File: config.mk
export PLATFORM = ihp-sg13g2
export DESIGN_NAME = register_file_flat
export DESIGN_NICKNAME = d
export VERILOG_FILES = /design/src/rtl/nand_cpu_pkg.sv /design/src/rtl/writeback_ifc.sv /design/src/rtl/regfile_bank.sv /design/src/rtl/register_file.sv /design/src/flat_wrapper.sv
export SDC_FILE = /design/constraint.sdc
export NUM_CORES = 1
export LEC_CHECK = 0
export ABC_AREA = 1
export ABC_CLOCK_PERIOD_IN_PS = 11030
export BUFFER_PORTS_ARGS = -buffer_cell sg13g2_buf_1
export CAP_MARGIN = 0
export CORE_ASPECT_RATIO = 1.1
export CORE_MARGIN = 20
export CORE_UTILIZATION = 49
export CTS_BUF_LIST = sg13g2_buf_4
export CTS_CLUSTER_DIAMETER = 30
export DETAILED_ROUTE_END_ITERATION = 8
export GPL_ROUTABILITY_DRIVEN = 0
export PLACE_DENSITY = 0.68
export SKIP_LAST_GASP = 1
export SYNTH_ARGS = -nofsm -noshare
export SYNTH_HDL_FRONTEND = slang
export SYNTH_SLANG_ARGS = --single-unit
File: constraint.sdc
create_clock -name clk -period 11.03 [get_ports clk]
set_input_delay 0.5515 -clock clk [delete_from_list [all_inputs] [get_ports clk]]
set_output_delay 0.5515 -clock clk [all_outputs]
set_load 0.03 [all_outputs]
File: src/rtl/nand_cpu_pkg.sv
// Shared CPU types: register-file geometry, register address and data word types.
package nand_cpu_pkg;

    localparam int unsigned REG_COUNT  = 16;
    localparam int unsigned REG_ADDR_W = $clog2(REG_COUNT);
    localparam int unsigned DATA_W     = 16;

    typedef logic [REG_ADDR_W-1:0] reg_addr_t;
    typedef logic [DATA_W-1:0]     word_t;

    // True when a writeback bundle updates a general register.
    function automatic logic wb_writes_reg(input logic valid, input logic use_rw);
        return valid & use_rw;
    endfunction

    // True when a writeback bundle updates the predicate flag.
    function automatic logic wb_writes_ps(input logic valid, input logic write_ps);
        return valid & write_ps;
    endfunction

endpackage : nand_cpu_pkg

File: src/rtl/writeback_ifc.sv
// Writeback-stage bundle: at most one register and/or predicate update per cycle.
interface writeback_ifc;
    import nand_cpu_pkg::*;

    logic      valid;
    logic      use_rw;
    reg_addr_t rw_addr;
    word_t     data;
    logic      write_ps;
    logic      ps;

    modport in (
        input valid,
        input use_rw,
        input rw_addr,
        input data,
        input write_ps,
        input ps
    );

    modport out (
        output valid,
        output use_rw,
        output rw_addr,
        output data,
        output write_ps,
        output ps
    );

endinterface : writeback_ifc

File: src/rtl/regfile_bank.sv
// Storage array for the general registers: one write port, two combinational read ports.
module regfile_bank #(
    parameter int unsigned NUM_REGS = 16,
    parameter int unsigned WORD_W   = 16,
    localparam int unsigned ADDR_W  = $clog2(NUM_REGS)
) (
    input  logic              clk,
    input  logic              rst,
    input  logic              we,
    input  logic [ADDR_W-1:0] waddr,
    input  logic [WORD_W-1:0] wdata,
    input  logic [ADDR_W-1:0] raddr_a,
    input  logic [ADDR_W-1:0] raddr_b,
    output logic [WORD_W-1:0] rdata_a_c,
    output logic [WORD_W-1:0] rdata_b_c
);

    logic [WORD_W-1:0] mem [NUM_REGS];

    // Register array: async clear, single decoded write per edge (r0 is an ordinary register).
    always_ff @(posedge clk or posedge rst) begin
        if (rst) begin
            for (int i = 0; i < int'(NUM_REGS); i++) begin
                mem[i] <= '0;
            end
        end else if (we) begin
            mem[waddr] <= wdata;
        end
    end

    // Independent read muxes; reads return stored state only.
    always_comb begin
        rdata_a_c = mem[raddr_a];
        rdata_b_c = mem[raddr_b];
    end

endmodule : regfile_bank

File: src/rtl/register_file.sv
// Architectural register file: 16 general registers, predicate flag ps and retire counter.
// Build option: define REGFILE_BYPASS_EN to forward the same-cycle writeback onto ra/rt/ps.
module register_file
    import nand_cpu_pkg::*;
#(
    parameter int unsigned RETIRE_W = 16
) (
    input  logic                clk,
    input  logic                rst,
    writeback_ifc.in            wb,
    input  reg_addr_t           ra_addr,
    input  reg_addr_t           rt_addr,
    output word_t               ra,
    output word_t               rt,
    output logic                ps,
    output logic [RETIRE_W-1:0] retire_count
);

    logic  reg_we_c;
    logic  ps_we_c;
    logic  ps_q;
    word_t ra_store_c;
    word_t rt_store_c;

    assign reg_we_c = wb_writes_reg(wb.valid, wb.use_rw);
    assign ps_we_c  = wb_writes_ps(wb.valid, wb.write_ps);

    regfile_bank #(
        .NUM_REGS (REG_COUNT),
        .WORD_W   (DATA_W)
    ) u_bank (
        .clk       (clk),
        .rst       (rst),
        .we        (reg_we_c),
        .waddr     (wb.rw_addr),
        .wdata     (wb.data),
        .raddr_a   (ra_addr),
        .raddr_b   (rt_addr),
        .rdata_a_c (ra_store_c),
        .rdata_b_c (rt_store_c)
    );

    // Predicate flag: updated by any valid writeback that requests it, independent of use_rw.
    always_ff @(posedge clk or posedge rst) begin
        if (rst) begin
            ps_q <= 1'b0;
        end else if (ps_we_c) begin
            ps_q <= wb.ps;
        end
    end

    // Retire counter: one per valid writeback, silently wraps.
    always_ff @(posedge clk or posedge rst) begin
        if (rst) begin
            retire_count <= '0;
        end else if (wb.valid) begin
            retire_count <= retire_count + RETIRE_W'(1);
        end
    end

`ifdef REGFILE_BYPASS_EN
    // Forward the in-flight writeback so a same-cycle reader sees the new value.
    always_comb begin
        ra = ra_store_c;
        rt = rt_store_c;
        ps = ps_q;
        if (reg_we_c && (wb.rw_addr == ra_addr)) begin
            ra = wb.data;
        end
        if (reg_we_c && (wb.rw_addr == rt_addr)) begin
            rt = wb.data;
        end
        if (ps_we_c) begin
            ps = wb.ps;
        end
    end
`else
    // Outputs reflect stored state only; a write becomes visible after its edge.
    always_comb begin
        ra = ra_store_c;
        rt = rt_store_c;
        ps = ps_q;
    end
`endif

endmodule : register_file

File: src/flat_wrapper.sv
// flat-port wrapper written by rule: the top's interface ports become plain ports
module register_file_flat import nand_cpu_pkg::*;
#(
    parameter int unsigned RETIRE_W = 16
)
  (clk, rst, ra_addr, rt_addr, ra, rt, ps, retire_count, wb_valid, wb_use_rw, wb_rw_addr, wb_data, wb_write_ps, wb_ps);
  writeback_ifc wb_i ();
  input  logic clk;
  input  logic rst;
  input  reg_addr_t ra_addr;
  input  reg_addr_t rt_addr;
  output word_t ra;
  output word_t rt;
  output logic ps;
  output logic [RETIRE_W-1:0] retire_count;
  input wire logic [$bits(wb_i.valid)-1:0] wb_valid;
  input wire logic [$bits(wb_i.use_rw)-1:0] wb_use_rw;
  input wire logic [$bits(wb_i.rw_addr)-1:0] wb_rw_addr;
  input wire logic [$bits(wb_i.data)-1:0] wb_data;
  input wire logic [$bits(wb_i.write_ps)-1:0] wb_write_ps;
  input wire logic [$bits(wb_i.ps)-1:0] wb_ps;
  assign wb_i.valid = wb_valid;
  assign wb_i.use_rw = wb_use_rw;
  assign wb_i.rw_addr = wb_rw_addr;
  assign wb_i.data = wb_data;
  assign wb_i.write_ps = wb_write_ps;
  assign wb_i.ps = wb_ps;
  register_file #(.RETIRE_W(RETIRE_W)) u_core (.clk(clk), .rst(rst), .wb(wb_i), .ra_addr(ra_addr), .rt_addr(rt_addr), .ra(ra), .rt(rt), .ps(ps), .retire_count(retire_count));
endmodule
==> results of run 1 <==
## cell families after synthesis
kind of cell / Yosys count
and+or+nand+nor: 819
AOI/OAI and AO/OA: 610
buffers and inverters: 367
DFF: 273
xor gates and xnor gates: 10
muxes: 1
## sequential cells by signal (all words and copies together) (netlist names)
name and count:
u_core.u_bank.mem 256, u_core.retire_count 16, u_core.ps 1
## per-stage QoR
| stage | cells | setup slack, ps | hold WS, ps | power, W |
|---|---|---|---|---|
| 5_1_grt | 2406 | 7750 | 253 | 0.00279 |
| 3_5_place_dp | 2259 | 7970 | 280 | 0.00203 |
| 2_1_floorplan | 2080 | 5660 | 267 | 0.00194 |
| 6_report | 2406 | 7950 | 288 | 0.00269 |
| 3_3_place_gp | 2259 | 8080 | 277 | 0.00202 |
| 4_1_cts | 2406 | 7970 | 276 | 0.00268 |
## per-layer routing
layer	wire length (µm)	part of all wire, %	up-vias
Metal4	4610	6.8	13
Metal1	-	-	7666
Metal5	122	0.18	-
Metal3	29800	44	674
Metal2	33000	49	7335
## final timing paths
kind / slack [ps] / cells past startpoint / from / end
setup reg to reg: 9860 / 6 / u_core.retire_count[0] / u_core.retire_count[15]
hold reg to reg: 290 / 1 / u_core.retire_count[0] / u_core.retire_count[0]
hold / removal: 290 / 1 / u_core.retire_count[0] / u_core.retire_count[0]
setup / recovery: 7950 / 15 / ra_addr[2] / ra[13]
min in group asynchronous: 480 / 2 / rst / u_core.u_bank.mem[103]
max in group asynchronous: 9220 / 7 / rst / u_core.u_bank.mem[140]
## synth_stat cells (all sizes together)
master / number / area share [%]
xor2: 4 / 0.20
dfrbpq: 273 / 47
mux2: 1 / 0.064
nand3b: 7 / 0.31
nand2b: 8 / 0.25
xnor2: 6 / 0.31
nand3: 220 / 7.0
o21ai: 426 / 14
nand2: 520 / 13
buf: 189 / 7.0
nor2b: 11 / 0.35
a21o: 3 / 0.13
a21oi: 180 / 5.7
a22oi: 1 / 0.038
inv: 178 / 3.4
nor3: 8 / 0.28
nor2: 41 / 1.1
nor4: 4 / 0.31
## worst max-delay path, stage by stage
cell	delay (ps)
buf_1	170
buf_1	220
buf_1	180
buf_1	180
buf_1	170
buf_1	160
buf_1	160
buf_1	180
nand2_1	80
o21ai_1	50
a21oi_1	70
nand2_1	50
nand3_1	80
nand2_1	70
buf_1	150
## final cells by class
| cell class | count | area share [%] |
|---|---|---|
| clock buffer | 97 | 4.53 |
| timing repair buffer | 368 | 8.60 |
| multi-input combinational | 1440 | 39.3 |
| sequential | 273 | 43.1 |
| inverter | 178 | 3.13 |
| clock inverter | 50 | 1.36 |
## report_power, final
part           switching [W]  internal [W]
clock network       0.000310      0.000350
registers          0.0000863       0.00158
logic               0.000235      0.000127
total               0.000632       0.00205
==> results.json, run 1 <==
{
  "status": "finished, violations left",
  "violations": "fanout limit",
  "critPathKind": "input port to output port",
  "final_core_util_pct": 54.2,
  "grt_util_metal3_pct": 17.3,
  "cts_made_buffers": 87,
  "rsz0062_at_grt": "no",
  "drv_fanout": 1,
  "multi_input_area_mm2": 0.0122,
  "ys_warn_count": 1,
  "fillCellCount": 3347,
  "cts-htree-levels": 4,
  "worst_pin_slew_ps": 342,
  "synth_mux_area_share_pct": 0.0636,
  "wire_per_inst_um": 28.1,
  "final_antenna_net_count": 0,
  "cts-root-buf": "buf_4",
  "grt_usage_pct": 11.2,
  "synth_comb_area_leader": "simple AND/OR/NAND/NOR gates",
  "cap_violations": 0,
  "synth-simple-area-share_pct": 22.8,
  "regArea_mm2": 0.0134,
  "final_area_mm2": 0.0311,
  "first_pass_iters": 5,
  "avgSynthCellArea_um2": 13.7,
  "drt-total-wl_mm": 67.6,
  "synth_cells": 2080,
  "clk_pin_slew_ps": 40,
  "drtIter0Drc": 1000,
  "start_util_pct": 49.8,
  "antenna_found_initial": 0,
  "skew_ps": 22.4,
  "finalCritPeriodShare_pct": 27.9,
  "core_mm2": 0.0574,
  "cts_tree": "built",
  "final_common_cell": "nand2_1",
  "required_ps": 10480,
  "synth-compound-area-share_pct": 19.4,
  "cts.sinks": 273,
  "power_density_mw_per_mm2": 86.5,
  "top_usage_layer": "Metal2",
  "path_max_fanout": 8,
  "die_height_um": 293,
  "syn_to_final_growth_pct": 8.80,
  "synth_nets": 2114,
  "drive_above_1_share_pct": 6.03,
  "p_leak_nw": 1770,
  "hold_buffers": 0,
  "finalSetupViolCount": 0,
  "ys_seq_area_share_pct": 46.8,
  "max_freq_ghz": 0.325,
  "clk_latency_ps": 450,
  "hold_viol_final": 0,
  "clk_path_buf_depth": 3,
  "cts_resized": 0,
  "min_period_ps": 3080,
  "endpoint_kind": "output port",
  "overflow": 0,
  "syn-cell-area_mm2": 0.0285,
  "die-area_mm2": 0.0792,
  "hpwl_mm": 51.8,
  "grtUsagemetal4_pct": 0.609,
  "grt_max_degree": 17,
  "viasPerCell": 6.52,
  "grt_use_metal2_pct": 28.0,
  "taps": 0,
  "dieWidth_um": 270,
  "synth_xor_area_share_pct": 0.508,
  "drc": 0,
  "setup_tns_ps": 0,
  "vias": 15688,
  "worstHoldPathType": "flip-flop to flip-flop",
  "layout_common_cells": "nand2_1, o21ai_1, buf_1",
  "layout.nets": 2382,
  "grt_first_pass_wirelength_mm": 103,
  "fp-row-count": 66,
  "ios": 83,
  "synthDistinctLibCells": 25,
  "crit_path_start_kind": "input port",
  "diodes": 0,
  "postCtsSetupBuffers": 0,
  "grt_pass1_vias": 14777,
  "placed_cell_area_mm2": 0.0292,
  "report.final.slew_viol_count": 0,
  "relSlewSlack_pct": 86.4,
  "crit_arrival_ps": 2530,
  "synth_seq_cells": 273,
  "portBuffers": 82,
  "ir_drop_mv": 1.62
}
(Power assumes the default switching activity.)
==> run 2: changes to the inputs <==
- ABC_CLOCK_PERIOD_IN_PS: 11030 -> 2900
- clock period: 11.03 -> 2.9 ns (I/O delays scaled with it)
==> run 2 against run 1 <==
Compared with the run above: the flow still finishes with violations (fanout limit); sequential share of layout area fell by 0.42 points; clock power rose to 3.8 times the previous value; cell area rose by 0.99%; non-clock buffer count rose by 23; cell count rose by 0.83%; clock-buffer cell count did not move; power rose to 3.8 times the previous value; utilization rose by 0.53 points; largest power group unchanged.
==> results.json, run 2 (same netlist as run 1, synthesis figures left out) <==
{
  "grt_pass1_vias": 14939,
  "final_antenna_net_count": 0,
  "cts_made_buffers": 87,
  "cts_resized": 0,
  "cts.sinks": 273,
  "hpwl_mm": 52.4,
  "viasPerCell": 6.53,
  "setup_tns_ps": 0,
  "path_max_fanout": 8,
  "cts-htree-levels": 4,
  "place_inst": 2266,
  "layout.nets": 2405,
  "required_ps": 2760,
  "power_density_mw_per_mm2": 326,
  "fp-row-count": 66,
  "clock_power_share_pct": 24.4,
  "power_w": 0.0102,
  "holdPathStages": 4,
  "final_common_cell": "nand2_1",
  "grt_first_pass_wirelength_mm": 105,
  "grt_max_degree": 17,
  "relSlewSlack_pct": 85.2,
  "final_core_util_pct": 54.7,
  "ir_drop_mv": 8.17,
  "die-area_mm2": 0.0792,
  "crit_arrival_ps": 1850,
  "overflow": 0,
  "core_mm2": 0.0574,
  "max_freq_ghz": 0.502,
  "rrSetupSlack_ps": 1730,
  "start_util_pct": 49.8,
  "worstHoldPathType": "input port to flip-flop",
  "skew_ps": 9.65,
  "drc": 0,
  "drtIter0Drc": 1109,
  "violations": "fanout limit",
  "clk_pin_slew_ps": 40,
  "p_int_w": 0.00783,
  "endpoint_kind": "output port",
  "reg2reg_to": "u_core.retire_count[11]",
  "layout_common_cells": "nand2_1, o21ai_1, buf_1",
  "hold_viol_final": 0,
  "portBuffers": 82,
  "seq_power_share_pct": 61.8,
  "p_switching_w": 0.00241,
  "report.final.slew_viol_count": 0,
  "wire_per_inst_um": 28.3,
  "p_leak_nw": 1750,
  "rsz0062_at_grt": "no",
  "min_period_ps": 1990,
  "cap_violations": 0,
  "vias": 15839,
  "final_area_mm2": 0.0314,
  "taps": 0,
  "reg2reg_from": "u_core.retire_count[0]",
  "finalCritPeriodShare_pct": 68.7,
  "cts-root-buf": "buf_4",
  "antenna_found_initial": 0,
  "crit_path_start_kind": "input port",
  "drv_fanout": 1,
  "final_cells": 2426,
  "die_height_um": 293,
  "switching_share_pct": 23.5,
  "first_pass_iters": 5,
  "dieWidth_um": 270,
  "syn_to_final_growth_pct": 9.88,
  "ios": 83,
  "drive_above_1_share_pct": 6.06,
  "worstHoldStart": "wb_rw_addr[3]",
  "clk_latency_ps": 440,
  "power_frac_comb_pct": 13.7,
  "diodes": 0,
  "grt_usage_pct": 11.3,
  "worstHoldEndpoint": "u_core.u_bank.mem[189]",
  "largest_reg_flops": 256,
  "worst-r2r-cell-count": 6,
  "cts_tree": "built",
  "status": "finished, violations left",
  "placed_cell_area_mm2": 0.0293,
  "worst_pin_slew_ps": 370,
  "drt-total-wl_mm": 68.7,
  "clk_path_buf_depth": 3,
  "finalSetupViolCount": 0,
  "critPathKind": "input port to output port",
  "top_register": "u_core.u_bank.mem"
}
[run 2: worst max-delay path by stage]
stage               startpoint         to  slack [ps]  cells past startpoint
detailed placement  rt_addr[2]      rt[8]         940                     13
floorplan                  rst  u_core.ps         220                      1
global placement    rt_addr[2]      rt[3]         950                     13
global route        rt_addr[2]      rt[3]         740                     13
finish              rt_addr[2]      rt[8]         910                     13
CTS                 rt_addr[2]      rt[8]         940                     13
[run 2: power by group through the flow]
stage / clock, W / combinational [W] / sequential (W)
2_1_floorplan: 0 / 0.000981 / 0.00635
3_3_place_gp: 0 / 0.00133 / 0.00637
3_5_place_dp: 0 / 0.00137 / 0.00638
4_1_cts: 0.00249 / 0.00139 / 0.00632
5_1_grt: 0.00268 / 0.00158 / 0.00638
6_report: 0.00250 / 0.00141 / 0.00633
[run 2: metrics by stage]
step	setup WS (ps)	hold slack, ps
3_5_place_dp	940	281
3_3_place_gp	953	277
5_1_grt	745	32.0
2_1_floorplan	217	267
6_report	909	69.8
4_1_cts	939	34.4
[run 2: timing repair]
| item | CTS | global route |
|---|---|---|
| hold buffers | 16 | 0 |
| setup buffers | 0 | 0 |
| endpoints found under the hold margin | 36 | 0 |
[run 2: worst max-delay path, cell delays in order]
cell and delay [ps]:
buf_1 160, buf_1 210, buf_1 190, buf_1 170, buf_1 200, buf_1 200, nand2_1 100, o21ai_1 50
a21oi_1 80, nand2_1 50, nand3_1 80, nand2_1 60, buf_1 150
[run 2: cell type report]
class                   instances  area [µm²]
fillers                      3344       26000
flip-flops and latches        273       13400
multi-input cells            1440       12200
repair buffers                391        2990
clock buffers                  97        1410
inverters                     178         974
clock inverters                47         405
[run 2: metal layers]
metal   GRT usage (%)  wire, µm
Metal3           17.7     30500
Metal5              0       117
Metal2           28.3     33100
Metal4          0.313      4990
==> run 3: changes to the inputs <==
- ABC_AREA: 1 -> 0
- ABC_CLOCK_PERIOD_IN_PS: 2900 -> 1850
- clock period: 2.9 -> 1.85 ns (I/O delays scaled with it)
==> run 3 against run 2 <==
Compared with the run above: the run still ends with fanout limit unresolved; synthesized area decreased by 7.9%; global-route usage decreased by 1.9 points; combinational power increased by 63%; cell area decreased by 7.8%; critical path depth decreased by 7; sequential power increased by 58%; highest routed layer unchanged; worst hold slack got worse by 26 ps; non-clock buffer count decreased by 97.
==> results.json, run 3 <==
{
  "syn_to_final_growth_pct": 9.98,
  "ys_seq_area_share_pct": 50.9,
  "synth_seq_cells": 273,
  "grt_max_degree": 17,
  "crit_arrival_ps": 1360,
  "worstHoldStart": "wb_data[3]",
  "layout.nets": 1244,
  "min_period_ps": 1450,
  "clk_latency_ps": 430,
  "place_inst": 1105,
  "yosysMostFrequentCell": "dfrbpq_1",
  "drv_fanout": 1,
  "ir_drop_mv": 7.06,
  "fin_ws_ps": 398,
  "overflow": 0,
  "final_common_cell": "dfrbpq_1",
  "status": "finished, violations left",
  "drc": 0,
  "dieWidth_um": 261,
  "synth_cells": 940,
  "p_switching_w": 0.00338,
  "largest_reg_flops": 256,
  "final_core_util_pct": 55.1,
  "dr_wl_metal4_mm": 1.23,
  "cts_resized": 0,
  "synth_top_area_share_pct": 50.9,
  "placed_cell_area_mm2": 0.0268,
  "crit_path_start_kind": "input port",
  "seq_power_share_pct": 61.7,
  "vias": 9034,
  "final_antenna_net_count": 0,
  "setup_tns_ps": 0,
  "clock_power_share_pct": 24.1,
  "core_mm2": 0.0525,
  "layout_common_cells": "dfrbpq_1, mux2_1, buf_1",
  "start_util_pct": 50.1,
  "cts-root-buf": "buf_4",
  "multi_input_area_mm2": 0.0112,
  "rsz0062_at_grt": "no",
  "regArea_mm2": 0.0134,
  "hpwl_mm": 39.4,
  "antenna_found_initial": 0,
  "pre_cts_slack_ps": 383,
  "finalCritPeriodShare_pct": 78.5,
  "cts-htree-levels": 4,
  "power_density_mw_per_mm2": 562,
  "synthDistinctLibCells": 24,
  "portBuffers": 82,
  "die_height_um": 283,
  "final_cells": 1269,
  "synthTopCellsByCount": "dfrbpq_1, mux2_1, mux4_1",
  "ys_warn_count": 1,
  "worst_pin_slew_ps": 557,
  "p_int_w": 0.0129,
  "reg2reg_from": "u_core.retire_count[0]",
  "drt-metal2-wl_mm": 28.3,
  "viasPerCell": 7.12,
  "grt_first_pass_wirelength_mm": 78.9,
  "wire_per_inst_um": 41.7,
  "critPathLaunch": "rt_addr[3]",
  "synthTopCellsByArea": "dfrbpq_1, mux4_1, mux2_1",
  "clk_path_buf_depth": 3,
  "worstHoldPathType": "input port to flip-flop",
  "path_max_fanout": 7,
  "fillCellCount": 2612,
  "diodes": 0,
  "cts_tree": "built",
  "synth_nets": 974,
  "violations": "fanout limit",
  "required_ps": 1760,
  "drt-total-wl_mm": 52.9,
  "p_leak_nw": 1670,
  "cap_violations": 0,
  "relSlewSlack_pct": 77.8,
  "skew_ps": 13.9,
  "report.final.slew_viol_count": 0,
  "metal3_length_mm": 23.4,
  "switching_share_pct": 20.8,
  "final_area_mm2": 0.0289,
  "die-area_mm2": 0.0738,
  "finalSetupViolCount": 0,
  "cts_made_buffers": 87,
  "drtIter0Drc": 514,
  "grt_pass1_vias": 9893,
  "max_freq_ghz": 0.689,
  "syn-cell-area_mm2": 0.0263,
  "yosysTopAreaCell": "dfrbpq_1",
  "cts.sinks": 273,
  "fp-row-count": 63,
  "critPathKind": "input port to output port",
  "avgSynthCellArea_um2": 28.0,
  "grt_usage_pct": 9.36,
  "clk_pin_slew_ps": 40,
  "top_register": "u_core.u_bank.mem",
  "hold_viol_final": 0,
  "drive_above_1_share_pct": 15.5,
  "taps": 0,
  "first_pass_iters": 4,
  "endpoint_kind": "output port",
  "ios": 83,
  "ys.flop_type": "dfrbpq_1",
  "power_frac_comb_pct": 14.1
}
[run 3: cell count changes in the layout (fill, tap and decap cells not counted), moves of 26 or more]
cell	previous run	this run
a21oi_1	180	0
buf_1	370	238
nand3_1	220	3
mux2_1	1	245
mux4_1	0	128
buf_2	5	31
a22oi_1	1	64
nand2_1	519	38
o21ai_1	426	0
inv_1	188	13
[run 3: cell families after synthesis]
| family | count (synthesis) | synth area share (%) |
|---|---|---|
| AND/OR/NAND/NOR | 85 | 2.88 |
| flip-flops | 273 | 50.9 |
| XOR/XNOR | 16 | 0.883 |
| multiplexers | 385 | 36.4 |
| AO/OA/AOI/OAI | 64 | 2.64 |
| buffers and inverters | 117 | 6.39 |
[run 3: critical path, stage by stage]
cell and delay [ps]:
buf_1 100, nor2b_1 490, buf_1 290, a22oi_1 150
nand2_1 70, buf_1 170
[run 3: layout make-up]
cell class                 instances  share of cell area [%]
clock inverter                    51                    1.52
sequential                       273                    46.2
timing repair buffer             294                    8.39
multi-input combinational        550                    38.9
clock buffer                      97                    4.87
inverter                           4                   0.107
[run 3: stage by stage]
step / total power [W] / hold WS [ps]
2_1_floorplan: 0.0118 / 224
3_3_place_gp: 0.0123 / 270
3_5_place_dp: 0.0124 / 274
4_1_cts: 0.0163 / 2.99
5_1_grt: 0.0168 / 11.1
6_report: 0.0163 / 43.7
[run 3: timing repair]
action | in CTS | in global routing
hold endpoints to repair | 30 | 5
setup buffers | 0 | 0
hold buffers | 14 | 2
[run 3: power groups by stage]
stage	Sequential (W)	Clock, W	Combinational (W)
after detailed placement	0.0101	0	0.00228
after floorplan	0.00999	0	0.00177
after CTS	0.0100	0.00392	0.00231
after global routing	0.0101	0.00422	0.00246
final	0.0100	0.00393	0.00230
after global placement	0.0101	0	0.00225
[run 3: worst paths after layout]
check                                          end  slack, ps  depth (start not counted)
setup / recovery                             rt[4]        400                          6
hold / removal              u_core.u_bank.mem[195]         40                          3
setup reg to reg           u_core.retire_count[13]        750                          4
hold reg to reg            u_core.retire_count[15]        290                          1
max in group asynchronous   u_core.retire_count[9]       1200                          5
min in group asynchronous   u_core.u_bank.mem[246]         80                          3
[run 3: layer usage]
metal | global-route usage, % | share of wire [%] | vias up
Metal3 | 14.9 | 44 | 131
Metal1 | - | - | 4567
Metal2 | 23.0 | 53 | 4334
Metal5 | 0 | 0.043 | -
Metal4 | 0.431 | 2.3 | 2
